[config.mk]
export PLATFORM = ihp-sg13g2
export DESIGN_NAME = stdp_learning_engine
export DESIGN_NICKNAME = d
export VERILOG_FILES = /design/src/rtl/stdp_pkg.sv /design/src/rtl/stdp_nearest_age.sv /design/src/rtl/stdp_learning_engine.sv
export SDC_FILE = /design/constraint.sdc
export NUM_CORES = 1
export LEC_CHECK = 0
export ABC_AREA = 1
export BUFFER_PORTS_ARGS = -buffer_cell sg13g2_buf_2
export CAP_MARGIN = 20
export CORE_ASPECT_RATIO = 0.6
export CORE_MARGIN = 35
export CORE_UTILIZATION = 54
export DETAILED_ROUTE_END_ITERATION = 6
export HOLD_SLACK_MARGIN = 0.05
export PLACE_DENSITY = 0.78
export SLEW_MARGIN = 20
export SYNTH_ARGS = -nofsm -noshare
export SYNTH_HDL_FRONTEND = slang
export SYNTH_SLANG_ARGS = --single-unit
[constraint.sdc]
create_clock -name clock -period 2.1 [get_ports clock]
set_clock_uncertainty 0.15 [all_clocks]
set_input_delay 0.525 -clock clock [delete_from_list [all_inputs] [get_ports clock]]
set_output_delay 0.525 -clock clock [all_outputs]
set_load 0.05 [all_outputs]
[src/rtl/stdp_pkg.sv]
// Shared types and arithmetic helpers for the STDP learning engine.
// Optional LTD support is selected in the engine by the STDP_LTD_EN macro.
package stdp_pkg;

  typedef enum logic [1:0] {
    IDLE,
    LTP_SCAN,
    LTD_SCAN
  } stdp_state_e;

  // Exponential decay approximated by one right shift per cycle of separation.
  function automatic int stdp_delta(input int amp, input int dt);
    if (dt < 1 || dt > 31) return 0;
    return amp >>> (dt - 1);
  endfunction

  function automatic int sat_add(input int w, input int delta, input logic sign,
                                 input int w_max);
    int r;
    r = sign ? (w - delta) : (w + delta);
    if (r < 0) r = 0;
    else if (r > w_max) r = w_max;
    return r;
  endfunction

endpackage

[src/rtl/stdp_nearest_age.sv]
// Lowest-set-bit encoder over a spike history: reports whether any spike is
// present and the age (1..WIN) of the most recent one.
module stdp_nearest_age #(
  parameter int WIN  = 8,
  parameter int DT_W = $clog2(WIN + 1)
) (
  input  logic [WIN-1:0]  hist,
  output logic            hit,
  output logic [DT_W-1:0] dt
);

  // Scanning downward lets the lowest set bit overwrite any older spike.
  always_comb begin
    hit = |hist;
    dt  = '0;
    for (int j = WIN - 1; j >= 0; j--) begin
      if (hist[j]) dt = DT_W'(j + 1);
    end
  end

endmodule

[src/rtl/stdp_learning_engine.sv]
// Nearest-neighbour STDP engine with N_PRE saturating weights and a sequential
// LTP scan; define STDP_LTD_EN to add post-age tracking and the LTD scan.
module stdp_learning_engine
  import stdp_pkg::*;
#(
  parameter int N_PRE   = 16,
  parameter int WIN     = 8,
  parameter int W_W     = 4,
  parameter int W_INIT  = 8,
  parameter int A_PLUS  = 4,
  parameter int A_MINUS = 4,
  localparam int IDX_W  = $clog2(N_PRE)
) (
  input  logic             clock,
  input  logic             reset_n,
  input  logic [N_PRE-1:0] pre_spike,
  input  logic             post_spike,
  input  logic             learn_en,
  input  logic [IDX_W-1:0] rd_sel,
  output logic [W_W-1:0]   rd_weight,
  output logic             busy,
  output logic             upd_valid,
  output logic [IDX_W-1:0] upd_idx,
  output logic [W_W-1:0]   upd_weight
);

  localparam int DT_W  = $clog2(WIN + 1);
  localparam int W_MAX = (1 << W_W) - 1;

  stdp_state_e      state_q, state_d;
  logic [IDX_W-1:0] idx_q, idx_d;
  logic [WIN-1:0]   pre_hist_q [N_PRE];
  logic [WIN-1:0]   pre_hist_d [N_PRE];
  logic [WIN-1:0]   snap_q [N_PRE];
  logic [WIN-1:0]   snap_d [N_PRE];
  logic [W_W-1:0]   weight_q [N_PRE];
  logic [W_W-1:0]   weight_d [N_PRE];

  logic             post_capture;
  logic             ltp_hit;
  logic [DT_W-1:0]  ltp_dt;
  int               ltp_delta;
  logic             wr_en;
  logic [IDX_W-1:0] wr_idx;
  logic [W_W-1:0]   wr_weight;

  stdp_nearest_age #(
    .WIN  (WIN),
    .DT_W (DT_W)
  ) u_nearest_age (
    .hist (snap_q[idx_q]),
    .hit  (ltp_hit),
    .dt   (ltp_dt)
  );

  assign post_capture = post_spike && learn_en && (state_q != LTP_SCAN);

  always_comb begin
    ltp_delta = 0;
    if (ltp_hit) ltp_delta = stdp_delta(A_PLUS, int'(ltp_dt));
  end

`ifdef STDP_LTD_EN
  logic [DT_W-1:0]  post_age_q, post_age_d;
  logic [N_PRE-1:0] pend_q, pend_d;
  logic [DT_W-1:0]  dt_ltd_q [N_PRE];
  logic [DT_W-1:0]  dt_ltd_d [N_PRE];
  logic             ltd_found;
  logic [IDX_W-1:0] ltd_idx;
  int               ltd_delta;

  // Age as seen after this edge, so a same-cycle pre/post pair yields 0.
  always_comb begin
    post_age_d = post_age_q;
    if (post_spike) post_age_d = '0;
    else if (post_age_q != DT_W'(WIN)) post_age_d = post_age_q + 1'b1;
  end

  always_comb begin
    ltd_found = 1'b0;
    ltd_idx   = '0;
    for (int i = 0; i < N_PRE; i++) begin
      if (!ltd_found && pend_q[i]) begin
        ltd_found = 1'b1;
        ltd_idx   = IDX_W'(i);
      end
    end
    ltd_delta = stdp_delta(A_MINUS, int'(dt_ltd_q[ltd_idx]));
  end
`endif

  always_comb begin
    state_d   = state_q;
    idx_d     = idx_q;
    snap_d    = snap_q;
    weight_d  = weight_q;
    wr_en     = 1'b0;
    wr_idx    = '0;
    wr_weight = '0;
    for (int i = 0; i < N_PRE; i++) begin
      pre_hist_d[i] = {pre_hist_q[i][WIN-2:0], pre_spike[i]};
    end
`ifdef STDP_LTD_EN
    pend_d   = pend_q;
    dt_ltd_d = dt_ltd_q;
`endif

    case (state_q)
      IDLE: begin
`ifdef STDP_LTD_EN
        if (|pend_q) state_d = LTD_SCAN;
`endif
      end
      LTP_SCAN: begin
        if (ltp_delta != 0) begin
          wr_en     = 1'b1;
          wr_idx    = idx_q;
          wr_weight = W_W'(sat_add(int'(weight_q[idx_q]), ltp_delta, 1'b0, W_MAX));
        end
        if (idx_q == IDX_W'(N_PRE - 1)) begin
          idx_d = '0;
`ifdef STDP_LTD_EN
          state_d = LTD_SCAN;
`else
          state_d = IDLE;
`endif
        end else begin
          idx_d = idx_q + 1'b1;
        end
      end
`ifdef STDP_LTD_EN
      LTD_SCAN: begin
        if (!post_capture && ltd_found) begin
          pend_d[ltd_idx] = 1'b0;
          if (ltd_delta != 0) begin
            wr_en     = 1'b1;
            wr_idx    = ltd_idx;
            wr_weight = W_W'(sat_add(int'(weight_q[ltd_idx]), ltd_delta, 1'b1, W_MAX));
          end
        end
      end
`endif
      default: state_d = IDLE;
    endcase

    if (wr_en) weight_d[wr_idx] = wr_weight;

    // A post capture pre-empts an LTD scan; pending channels are kept.
    if (post_capture) begin
      state_d = LTP_SCAN;
      idx_d   = '0;
      snap_d  = pre_hist_q;
    end

`ifdef STDP_LTD_EN
    for (int i = 0; i < N_PRE; i++) begin
      if (pre_spike[i] && learn_en && post_age_d != '0 && post_age_d < DT_W'(WIN)) begin
        pend_d[i]   = 1'b1;
        dt_ltd_d[i] = post_age_d;
      end
    end
    if (state_d == LTD_SCAN && pend_d == '0) state_d = IDLE;
`endif
  end

  always_ff @(posedge clock or negedge reset_n) begin
    if (!reset_n) begin
      state_q <= IDLE;
      idx_q   <= '0;
      for (int i = 0; i < N_PRE; i++) begin
        pre_hist_q[i] <= '0;
        snap_q[i]     <= '0;
        weight_q[i]   <= W_W'(W_INIT);
      end
    end else begin
      state_q    <= state_d;
      idx_q      <= idx_d;
      pre_hist_q <= pre_hist_d;
      snap_q     <= snap_d;
      weight_q   <= weight_d;
    end
  end

`ifdef STDP_LTD_EN
  always_ff @(posedge clock or negedge reset_n) begin
    if (!reset_n) begin
      post_age_q <= '0;
      pend_q     <= '0;
      for (int i = 0; i < N_PRE; i++) dt_ltd_q[i] <= '0;
    end else begin
      post_age_q <= post_age_d;
      pend_q     <= pend_d;
      dt_ltd_q   <= dt_ltd_d;
    end
  end
`endif

  assign rd_weight  = weight_q[rd_sel];
  assign busy       = (state_q == LTP_SCAN);
  assign upd_valid  = wr_en;
  assign upd_idx    = wr_idx;
  assign upd_weight = wr_weight;

endmodule

; ---- Word-level counts from Yosys, hierarchy flattened
; Index checks and enable logic that the tools add are counted.
; Widths: inputs -> output; s select.
[totals]
inputBits = 24
romBits = 0
mem_count = 0
latch_bits = 0
mem_bits_rw = 0
register_bits = 326
[classes]
mux = 38
eq_ne = 5
n_shift = 1
div_mod_pow = 0
mul = 0
reduce_logical = 8
bitwise = 3
n_addsub = 3
order_cmp = 7
[ops]
columns = operator, n
row1 = $mux 4, 22
row2 = $bwmux 64, 1
row3 = $mux 32, 2
row4 = $add 5x32->32, 1
row5 = $bmux 4 s4, 2
row6 = $bmux 8 s4, 1
row7 = $gt 32x5->1 const B, 1
row8 = $lt 32x1->1 const B, 1
row9 = $reduce_bool 32->1, 1
row10 = $sshr 4x32->32 const A, 1
row11 = $demux 4 s4, 1
row12 = $mux 8, 2
row13 = $ge 5x5->1 const B, 3
row14 = $not 4->5, 3
row15 = $reduce_or 8->1, 1
row16 = $lt 5x1->1 const B, 1
row17 = $sub 4x1->5 const B, 1
row18 = $add 4x1->4 const B, 1
row19 = $eq 4x4->1 const B, 1
row20 = $lt 4x1->1 const B, 1
row21 = $mux 1, 4
row22 = $mux 2, 2
row23 = $pmux 2 s2, 1
row24 = $logic_and 1x1->1, 3
row25 = 7 further kinds, 7

; ---- Depth between registers and ports, before layout
; Gate-level depths: netlist of the first run.
[logic_depth]
depth_word = 26
depth_mapped = 21
depth_no_buf = 19

; ---- Modules after synthesis
; A second synthesis of the first run with hierarchy kept.
[unflattened]
hier_cells = 1245
hier_area_um2 = 25080.0
[modules_own_cells]
columns = module, seq_area_each_um2, cells_each, n_inst, area_each_um2
row1 = stdp_learning_engine, 15921.4, 1222, 1, 24909.4
row2 = stdp_nearest_age, 0.0, 23, 1, 170.6

; ---- Worst setup path after synthesis of the first run
; OpenSTA, ideal clock, no wires.
[synth_timing]
path_type = register -> output
start = register idx_q[0]
end = output port upd_weight[0]
stages_incl_launch_ff = 13
t_arrival_ns = 1.668
path_slack_ns = -0.243
required_ns = 1.425
path_cell_list = dfrbpq_1 -> buf_16 -> nand2_2 -> inv_8 -> buf_16 -> a21o_1 -> a221oi_1 -> nand3b_1 -> a21oi_2 -> nand4_1 -> nand2_2 -> nand2_2 -> a21oi_1
[synth_via]
elab_chain_len = 23
word_cells_on_any_way = 32
classes_between = add/sub (2) / order compare (4) / shift (1) / mux (22) / bitwise (1) / reduce/logical (2)
[synth_lines]
columns = element, line_no
row1 = start: declaration, stdp_learning_engine.sv:31  ; logic [IDX_W-1:0] idx_q, idx_d;
row2 = start signal: assignment, stdp_learning_engine.sv:177  ; idx_q <= idx_d;
row3 = $not 4->5 (implied by the code) (*), "stdp_learning_engine.sv:51, stdp_learning_engine.sv:118"
row4 = branches (longest 20 deep; another with $sub 4x1->5), n/a
row5 = $mux 4 (*), stdp_learning_engine.sv:115  ; if (ltp_delta != 0) begin
row6 = $mux 4 (*), stdp_learning_engine.sv:108  ; case (state_q)
row7 = end: declaration, stdp_learning_engine.sv:24  ; output logic [W_W-1:0] upd_weight
; Every way passes the cells marked *. The select of a mux whose other input is x is not followed.

; ---- Final worst setup path of the first run
[layout_timing]
start = register idx_q[0]
end = output port upd_weight[2]
; The elaborated chain is that of the path after synthesis.

==> results.yml, run 1 <==
yosys:
  syn_inst: 1140
  synth_area_per_cell_um2: 20.1
  ys_warn_count: 1
  synth_top_area_cell: "dfrbpq_1"
  seq_area_frac_synth: 0.626
  ys_types: 33
  synth_area_um2: 22900
  synth_flop_cell: "dfrbpq_1"
  ys_seq_elements: 293
  synth_area_leaders: "dfrbpq_1, mux2_1, nand3_1"
  postSynthNetCount: 1164
  yosys.area.top_type_share: 0.626
clocking:
  clockRootBuffer: "buf_8"
  cts_buffers: 46
  cts.sinks: 293
  clkTransAtPathRegs_ns: 0.03
  htree_levels: 3
  tritoncts: "built"
  clock_latency_ns: 0.30
  clock_path_buffers: 3
timing:
  finalCritPeriodShare: 1.29
  layout_setup_ws_ns: -0.613
  setup_viol: 73
  max_freq_mhz: 369
  worstMarginPinSlew_ns: 0.277
  rsz0062_at_grt: "yes"
  hold_viol: 0
  slew_headroom: 0.890
  drv_fanout: 0
  slew_viol_final: 0
  fin_crit_ns: 2.71
status:
  status: "finished with violations"
  violations: "setup timing"
setup_path:
  critPathLaunchType: "flip-flop"
  r2r-start: "idx_q[0]$_DFFE_PN0P_"
  crit_path_top_delay_cell: "dfrbpq_2"
  r2r-end: "weight_q[31]$_DFFE_PN1P_"
  end_kind: "primary output"
  critPathLaunch: "idx_q[0]$_DFFE_PN0P_"
  crit_end: "upd_weight[2]"
  crit_type: "reg -> out"
  reg2regPathDepth: 21
  cp.required_ns: 1.42
  crit_arrival_ns: 2.04
  max_stage_delay_ns: 0.25
  crit_fanout: 8
  crit_chain: "nor2_2 > buf_8 > buf_2 > a221oi_1 > o21ai_1 > a22oi_1 > nand3_1 > nand3_1 > xor2_1 > a21oi_2 > buf_8"
  worst-r2r-setup-slack_ns: -0.45
drt:
  dr_wl_metal3_um: 22800
  vias: 9216
  dr.pass1.iters: 5
  drt-initial-drc-count: 461
  wirelength_um: 44600
  avgViaCountPerCell: 6.39
  route.metal4.wl_um: 1210
  wl_per_cell_um: 30.9
  drc: 0
  ant_nets: 0
  wirelength_metal2_um: 20300
global_routing:
  grtUsageTotal: 0.0736
  grt-ovfl-total: 0
  antenna_found_initial: 0
  grt_pass1_vias: 9741
  grt_pass1_wl_um: 67100
  grt_max_degree: 9
floorplan:
  fp.dieW_um: 336
  nWellTaps: 0
  rows: 41
  start_util: 0.557
  fp.coreArea_um2: 41200
  dieArea_um2: 77200
  die_y_um: 230
  io_pins: 38
layout:
  final_cell_mix: "dfrbpq_1, buf_1, nand3_1, nand2_1, mux2_1"
  layout_commonest_cell: "dfrbpq_1"
  drive_above_1_share: 0.202
  antenna_cells: 0
  syn2layout_area_growth_pct: 21.3
  nets: 1465
placed_design:
  place.gp.congestion: 0.517
  pre_cts_ws_ns: -0.396
  numPortBuffers: 37
  hpwlAfterDp_um: 32900
worst_hold_path:
  hp-class: "reg -> reg"
  hp-start: "pre_hist_d[75]$_DFF_PN0_"
flow_run:
  cap_violations: 0
==> synthesized netlist by cell type (3+ instances only) <==
cell type and number:
and2_1 4, nor2b_1 9, a221oi_1 6, nand3b_1 3, nor2_2 19, nand2_1 141, nor2_1 43, inv_2 10
a21oi_1 87, buf_4 10, inv_1 56, nand3_1 120, nand2b_1 56, buf_8 11, nand2_2 9, o21ai_1 80
buf_16 3, nor3_1 3, buf_1 30, buf_2 9, a22oi_1 10, dfrbpq_1 293, mux2_1 111
==> worst min-delay path by stage <==
stage / slack, ns / depth (start not counted) / end
after floorplan: 0.04 / 0 / pre_hist_d[100]$_DFF_PN0_
after global placement: 0.04 / 0 / pre_hist_d[115]$_DFF_PN0_
after detailed placement: 0.05 / 0 / pre_hist_d[6]$_DFF_PN0_
after CTS: 0.05 / 0 / pre_hist_d[110]$_DFF_PN0_
after global routing: 0.05 / 0 / pre_hist_d[14]$_DFF_PN0_
final: 0.05 / 0 / pre_hist_d[76]$_DFF_PN0_
==> sequential cells by signal (all words and copies together) (netlist names) <==
| signal | flops |
|---|---|
| idx_q | 4 |
| snap_q | 112 |
| pre_hist_d | 112 |
| weight_q | 64 |
| state_q | 1 |
==> timing repair <==
item,in CTS,in global routing
endpoints found under the setup margin,73,77
endpoints found under the hold margin,3,0
hold buffers,3,0
gates resized for setup,87,44
pin swaps,56,39
setup buffers,22,19
==> stage by stage <==
stage                     cell area (um^2)  hold WS [ns]  TNS [ns]  instances   util
final                                27800        0.0514    -24.14       1443  0.675
after global routing                 27800        0.0548    -34.34       1443  0.675
after CTS                            27500        0.0504    -17.17       1427  0.668
after detailed placement             24800        0.0462    -15.14       1354  0.601
after global placement               24800        0.0445    -11.48       1354  0.601
after floorplan                      23000        0.0431    -0.222       1140      -
==> final cells by class <==
type | instances | area (um^2)
clock buffer | 50 | 2050
sequential | 293 | 14400
fill | 1769 | 13400
inverter | 69 | 459
timing repair buffer | 316 | 3450
multi-input combinational | 715 | 7520
==> per-layer routing <==
metal | vias to the layer above | GRT usage | share of wire
Metal4 | 13 | 0.000554 | 0.027
Metal1 | 4687 | - | -
Metal2 | 4283 | 0.152 | 0.46
Metal3 | 233 | 0.141 | 0.51
Metal5 | - | 0.00115 | 0.0051
==> worst max-delay path: cells and delay by family (launching register included) <==
family / cells / cell delay [ns]
compound gates: 4 / 0.59
flops: 1 / 0.25
xor+xnor: 1 / 0.18
simple gates: 3 / 0.38
buf+inv: 3 / 0.33
==> cells by family (layout without fill, tap and decap cells) <==
logic type,count (synthesis),in the layout,synth area share
AO/OA/AOI/OAI,187,187,0.0770
flip-flops,293,293,0.626
XOR/XNOR,3,3,0.00190
buffers and inverters,132,435,0.0548
AND/OR/NAND/NOR,414,414,0.153
multiplexers,111,111,0.0878
Power of run 1 is not shown: default switching activity piles up to over one toggle a cycle in this logic, so the estimate is an artifact.
==> inputs of run 2 (changes only) <==
CORE_UTILIZATION = 55   (was 54)
CTS_BUF_LIST = sg13g2_buf_8   (was unset)
PLACE_DENSITY = 0.79   (was 0.78)
==> run 2 against run 1 <==
Compared with the run above: cell count decreased by 2.2%; sequential cell count is the same; global-route usage increased by 0.069 points; via count shrank 0.23%; clock-buffer cell count stayed put; routed wire length is 0.56% lower; core utilization fell by 1.4 points; critical path depth up 3; first-iteration DRC count up 14%; hold slack barely moved; the run still ends with setup timing unresolved; highest routed layer unchanged; register-to-register slack improved by 0.16 ns.
==> results.yml, run 2 (synthesis gave the netlist of run 1 again) <==
status:
  status: "finished with violations"
  violations: "setup timing"
floorplan:
  io_pins: 38
  dieArea_um2: 76100
  start_util: 0.562
  rows: 41
  nWellTaps: 0
  die_y_um: 228
  fp.coreArea_um2: 40800
  fp.dieW_um: 334
setup_path:
  critPathLaunchType: "flip-flop"
  crit_fanout: 8
  end_kind: "primary output"
  cp.required_ns: 1.42
  crit_type: "reg -> out"
  crit_arrival_ns: 2.06
  worst-r2r-setup-slack_ns: -0.29
drt:
  avgViaCountPerCell: 6.52
  drc: 0
  wl_per_cell_um: 31.4
  wirelength_um: 44300
  dr.pass1.iters: 5
  vias: 9195
  drt-initial-drc-count: 525
  ant_nets: 0
clocking:
  tritoncts: "built"
  cts_buffers: 46
  clock_latency_ns: 0.29
  clkTransAtPathRegs_ns: 0.04
  clockRootBuffer: "buf_8"
  cts.sinks: 293
  htree_levels: 3
  clock_path_buffers: 3
global_routing:
  antenna_found_initial: 0
  grt-ovfl-total: 0
  grt_pass1_wl_um: 67600
  grtUsageTotal: 0.0742
  grt_pass1_vias: 9573
  grt_max_degree: 9
placed_design:
  place.gp.congestion: 0.513
  numPortBuffers: 37
  hpwlAfterDp_um: 32800
timing:
  slew_headroom: 0.884
  max_freq_mhz: 365
  drv_fanout: 0
  finalCritPeriodShare: 1.30
  hold_viol: 0
  fin_crit_ns: 2.74
  slew_viol_final: 0
  setup_viol: 73
  hold_ws_ns: 0.0513
  layout_setup_ws_ns: -0.637
  rsz0062_at_grt: "yes"
  worstMarginPinSlew_ns: 0.292
layout:
  nFillCells: 1750
  layout_commonest_cell: "dfrbpq_1"
  drive_above_1_share: 0.228
  antenna_cells: 0
  final_cell_mix: "dfrbpq_1, buf_1, nand3_1"
  syn2layout_area_growth_pct: 17.8
  nets: 1433
worst_hold_path:
  hp-class: "reg -> reg"
flow_run:
  cap_violations: 0
run 2: cell count changes in the layout (fill, tap and decap cells not counted), moves of 3 or more:
cell | previous run | this run
nand2_2 | 30 | 44
buf_4 | 14 | 19
dlygate4sd3_1 | 3 | 0
buf_2 | 73 | 66
buf_16 | 43 | 5
a21oi_2 | 10 | 16
nand2_1 | 120 | 106
buf_1 | 175 | 139
buf_8 | 58 | 105
inv_1 | 49 | 46
a21oi_1 | 79 | 73
run 2: final cells by class:
class | count | area, um^2 | area share
clock buffers | 50 | 1180 | 0.0436
repair buffers | 284 | 3410 | 0.126
multi-input cells | 715 | 7610 | 0.282
flip-flops and latches | 293 | 14400 | 0.531
inverters | 69 | 468 | 0.0173
run 2: repair_timing:
action / in CTS / in global routing
pin swaps: 68 / 53
setup buffers: 24 / 19
resized for setup: 102 / 70
hold buffers: 0 / 0
setup endpoints to repair: 73 / 77
run 2: critical path: stages, from the launching register on:
cell,delay (ns)
dfrbpq_2,0.25
buf_1,0.11
buf_2,0.11
buf_4,0.12
a21oi_1,0.07
a221oi_1,0.21
nor2_2,0.09
a22oi_1,0.11
nand3_1,0.13
buf_2,0.11
buf_1,0.07
a21oi_2,0.08
nand2b_1,0.12
a21oi_2,0.08
buf_8,0.10
run 2: final timing paths:
kind                                            from                        end  depth (start not counted)
setup reg to reg                idx_q[0]$_DFFE_PN0P_    weight_q[8]$_DFFE_PN0P_                         21
hold reg to reg            pre_hist_d[114]$_DFF_PN0_  pre_hist_d[115]$_DFF_PN0_                          0
hold / removal             pre_hist_d[114]$_DFF_PN0_  pre_hist_d[115]$_DFF_PN0_                          0
min in group asynchronous                    reset_n   weight_q[31]$_DFFE_PN1P_                          1
setup / recovery                idx_q[0]$_DFFE_PN0P_              upd_weight[1]                         14
max in group asynchronous                    reset_n   pre_hist_d[77]$_DFF_PN0_                          4
run 2: metal layers:
layer   track usage  vias up  wire length (um)
Metal5            0        -               125
Metal4     0.000501       30              1470
Metal3        0.142      315             22700
Metal2        0.155     4221             20000
Metal1            -     4629                 -
run 2: metrics by stage:
step | TNS, ns | area [um^2] | cells | setup slack [ns] | util
2_1_floorplan | -0.222 | 23000 | 1140 | -0.0741 | -
3_3_place_gp | -5.19 | 24700 | 1328 | -0.304 | 0.605
3_5_place_dp | -9.60 | 24700 | 1329 | -0.352 | 0.605
4_1_cts | -20.11 | 26600 | 1399 | -0.598 | 0.651
5_1_grt | -31.55 | 27000 | 1411 | -0.797 | 0.662
6_report | -19.51 | 27000 | 1411 | -0.637 | 0.662
Power of run 2 is left out for the same reason.
==> inputs of run 3 (changes only) <==
CORE_UTILIZATION = 66   (was 55)
PLACE_DENSITY = 0.89   (was 0.79)
clock period = 3.15 ns   (was 2.1 ns; I/O delays follow)
==> run 3 against run 2 <==
Compared with the run above: highest routed layer unchanged; critical path depth is 1 lower; sequential cell count stayed put; via count is 1.7% lower; worst setup slack better by 0.66 ns; cell count is 6.3% lower; largest cell class unchanged; sequential share of layout area is 4.3 points higher; the flow now finishes without violations.
==> results.yml, run 3 (synthesis gave the netlist of run 1 again) <==
layout:
  drive_above_1_share: 0.132
  fin_area_um2: 25000
  layout_commonest_cell: "dfrbpq_1"
  nets: 1344
  nFillCells: 1278
  antenna_cells: 0
  syn2layout_area_growth_pct: 9.06
  final_cell_mix: "dfrbpq_1, nand2_1, buf_1"
setup_path:
  cp.required_ns: 2.21
  r2r-start: "idx_q[0]$_DFFE_PN0P_"
  crit_fanout: 8
  crit_type: "reg -> out"
  crit_path_top_delay_cell: "dfrbpq_2"
  end_kind: "primary output"
  crit_chain: "buf_8 > buf_1 > a21oi_1 > o21ai_1 > nand3_1 > a21o_1 > nand3b_1 > buf_2 > nand3_1 > nand3_1 > xor2_1 > a21oi_2 > buf_8"
  critPathLaunch: "idx_q[0]$_DFFE_PN0P_"
  crit_end: "upd_weight[2]"
  r2r-end: "weight_q[6]$_DFFE_PN0P_"
  reg2regPathDepth: 17
  max_stage_delay_ns: 0.24
  critPathLaunchType: "flip-flop"
  crit_arrival_ns: 2.19
  path_common_cell: "nand3_1"
  worst-r2r-setup-slack_ns: 0.60
timing:
  setup_viol: 0
  finalCritPeriodShare: 0.994
  hold_viol: 0
  slew_headroom: 0.806
  max_freq_mhz: 320
  drv_fanout: 0
  layout_setup_ws_ns: 0.0202
  worstMarginPinSlew_ns: 0.487
  fin_crit_ns: 3.13
  slew_viol_final: 0
drt:
  wl_per_cell_um: 32.5
  dr.pass1.iters: 5
  avgViaCountPerCell: 6.83
  wirelength_um: 43000
  drc: 0
  ant_nets: 0
  vias: 9035
  drt-initial-drc-count: 670
flow_run:
  cap_violations: 0
power:
  p_sw_mw: 4.51
  pwr-share-seq: 0.507
  p_int_mw: 9.51
  power_density_nw_per_um2: 561
  p_total_mw: 14.0
  peakVddDrop_mv: 12.4
  pwr-share-comb: 0.347
  p_clk_frac: 0.146
  p_leak_nw: 728
  swShare: 0.322
global_routing:
  grt_pass1_wl_um: 64400
  use_metal2: 0.176
  use_metal3: 0.148
  grtUsageTotal: 0.0811
  grt-ovfl-total: 0
  grt_busiest_layer: "Metal2"
  grt_pass1_vias: 9093
  grt_max_degree: 9
  grt_use_metal4: 0.00129
  antenna_found_initial: 0
floorplan:
  die_y_um: 214
  nWellTaps: 0
  start_util: 0.682
  io_pins: 38
  dieArea_um2: 66600
  fp.dieW_um: 311
  fp.coreArea_um2: 33600
  rows: 37
placed_design:
  place.gp.congestion: 0.528
  pre_cts_ws_ns: 0.137
  numPortBuffers: 37
  hpwlAfterDp_um: 32500
  placed_cell_area_um2: 23500
clocking:
  clkTransAtPathRegs_ns: 0.03
  cts_buffers: 46
  htree_levels: 3
  cts.sinks: 293
  tritoncts: "built"
  clock_path_buffers: 3
  clock_latency_ns: 0.28
  clockRootBuffer: "buf_8"
status:
  status: "completed"
worst_hold_path:
  hp-class: "reg -> reg"
run 3: repair_timing:
item | CTS | global route
pin swaps | 0 | 4
resized for setup | 7 | 34
hold endpoints to repair | 2 | 0
endpoints found under the setup margin | 9 | 9
setup buffers | 1 | 13
hold buffers | 2 | 0
run 3: layout make-up:
class	instances	area, um^2	area share
Clock buffer	50	1180	0.0471
Sequential cell	293	14400	0.574
Multi-Input combinational cell	715	7350	0.294
Timing Repair Buffer	195	1710	0.0684
Inverter	69	419	0.0168
run 3: worst min path at each step:
stage | startpoint | end | slack, ns | cells past startpoint
after detailed placement | pre_hist_d[4]$_DFF_PN0_ | pre_hist_d[5]$_DFF_PN0_ | 0.05 | 0
after global placement | pre_hist_d[73]$_DFF_PN0_ | pre_hist_d[74]$_DFF_PN0_ | 0.04 | 0
final | pre_hist_d[75]$_DFF_PN0_ | pre_hist_d[76]$_DFF_PN0_ | 0.05 | 0
after floorplan | pre_hist_d[99]$_DFF_PN0_ | pre_hist_d[100]$_DFF_PN0_ | 0.04 | 0
after CTS | pre_hist_d[118]$_DFF_PN0_ | pre_hist_d[119]$_DFF_PN0_ | 0.05 | 0
after global routing | pre_hist_d[118]$_DFF_PN0_ | pre_hist_d[119]$_DFF_PN0_ | 0.06 | 0
run 3: metrics by stage:
stage                util  hold slack, ns  std cells  TNS (ns)
detailed placement  0.699          0.0467       1256         0
floorplan               -          0.0431       1140         0
global placement    0.699          0.0443       1256         0
global route        0.744          0.0563       1322    -0.194
finish              0.744          0.0519       1322         0
CTS                 0.736          0.0515       1309         0
run 3: power groups by stage:
| stage | clock network (mW) | logic, mW | registers (mW) |
|---|---|---|---|
| floorplan | 0 | 3.38 | 6.84 |
| detailed placement | 0 | 4.32 | 7.13 |
| finish | 2.05 | 4.86 | 7.11 |
| global placement | 0 | 4.18 | 7.11 |
| global route | 2.20 | 5.14 | 7.19 |
| CTS | 2.07 | 4.38 | 7.10 |
run 3: critical path: cells and delay by family, from the launching register on:
| family | cells | cell delay [ns] |
|---|---|---|
| AND/OR/NAND/NOR | 4 | 0.53 |
| XOR/XNOR | 1 | 0.22 |
| flip-flops | 1 | 0.24 |
| AO/OA/AOI/OAI | 4 | 0.44 |
| buffers and inverters | 4 | 0.47 |
run 3: layer usage:
| layer | vias up | wire (um) | share of wire |
|---|---|---|---|
| Metal3 | 443 | 20900 | 0.49 |
| Metal5 | - | 588 | 0.014 |
| Metal4 | 50 | 2050 | 0.048 |
| Metal1 | 4447 | - | - |
| Metal2 | 4095 | 19500 | 0.45 |
No activity file was read; power rests on OpenSTA's default activity.
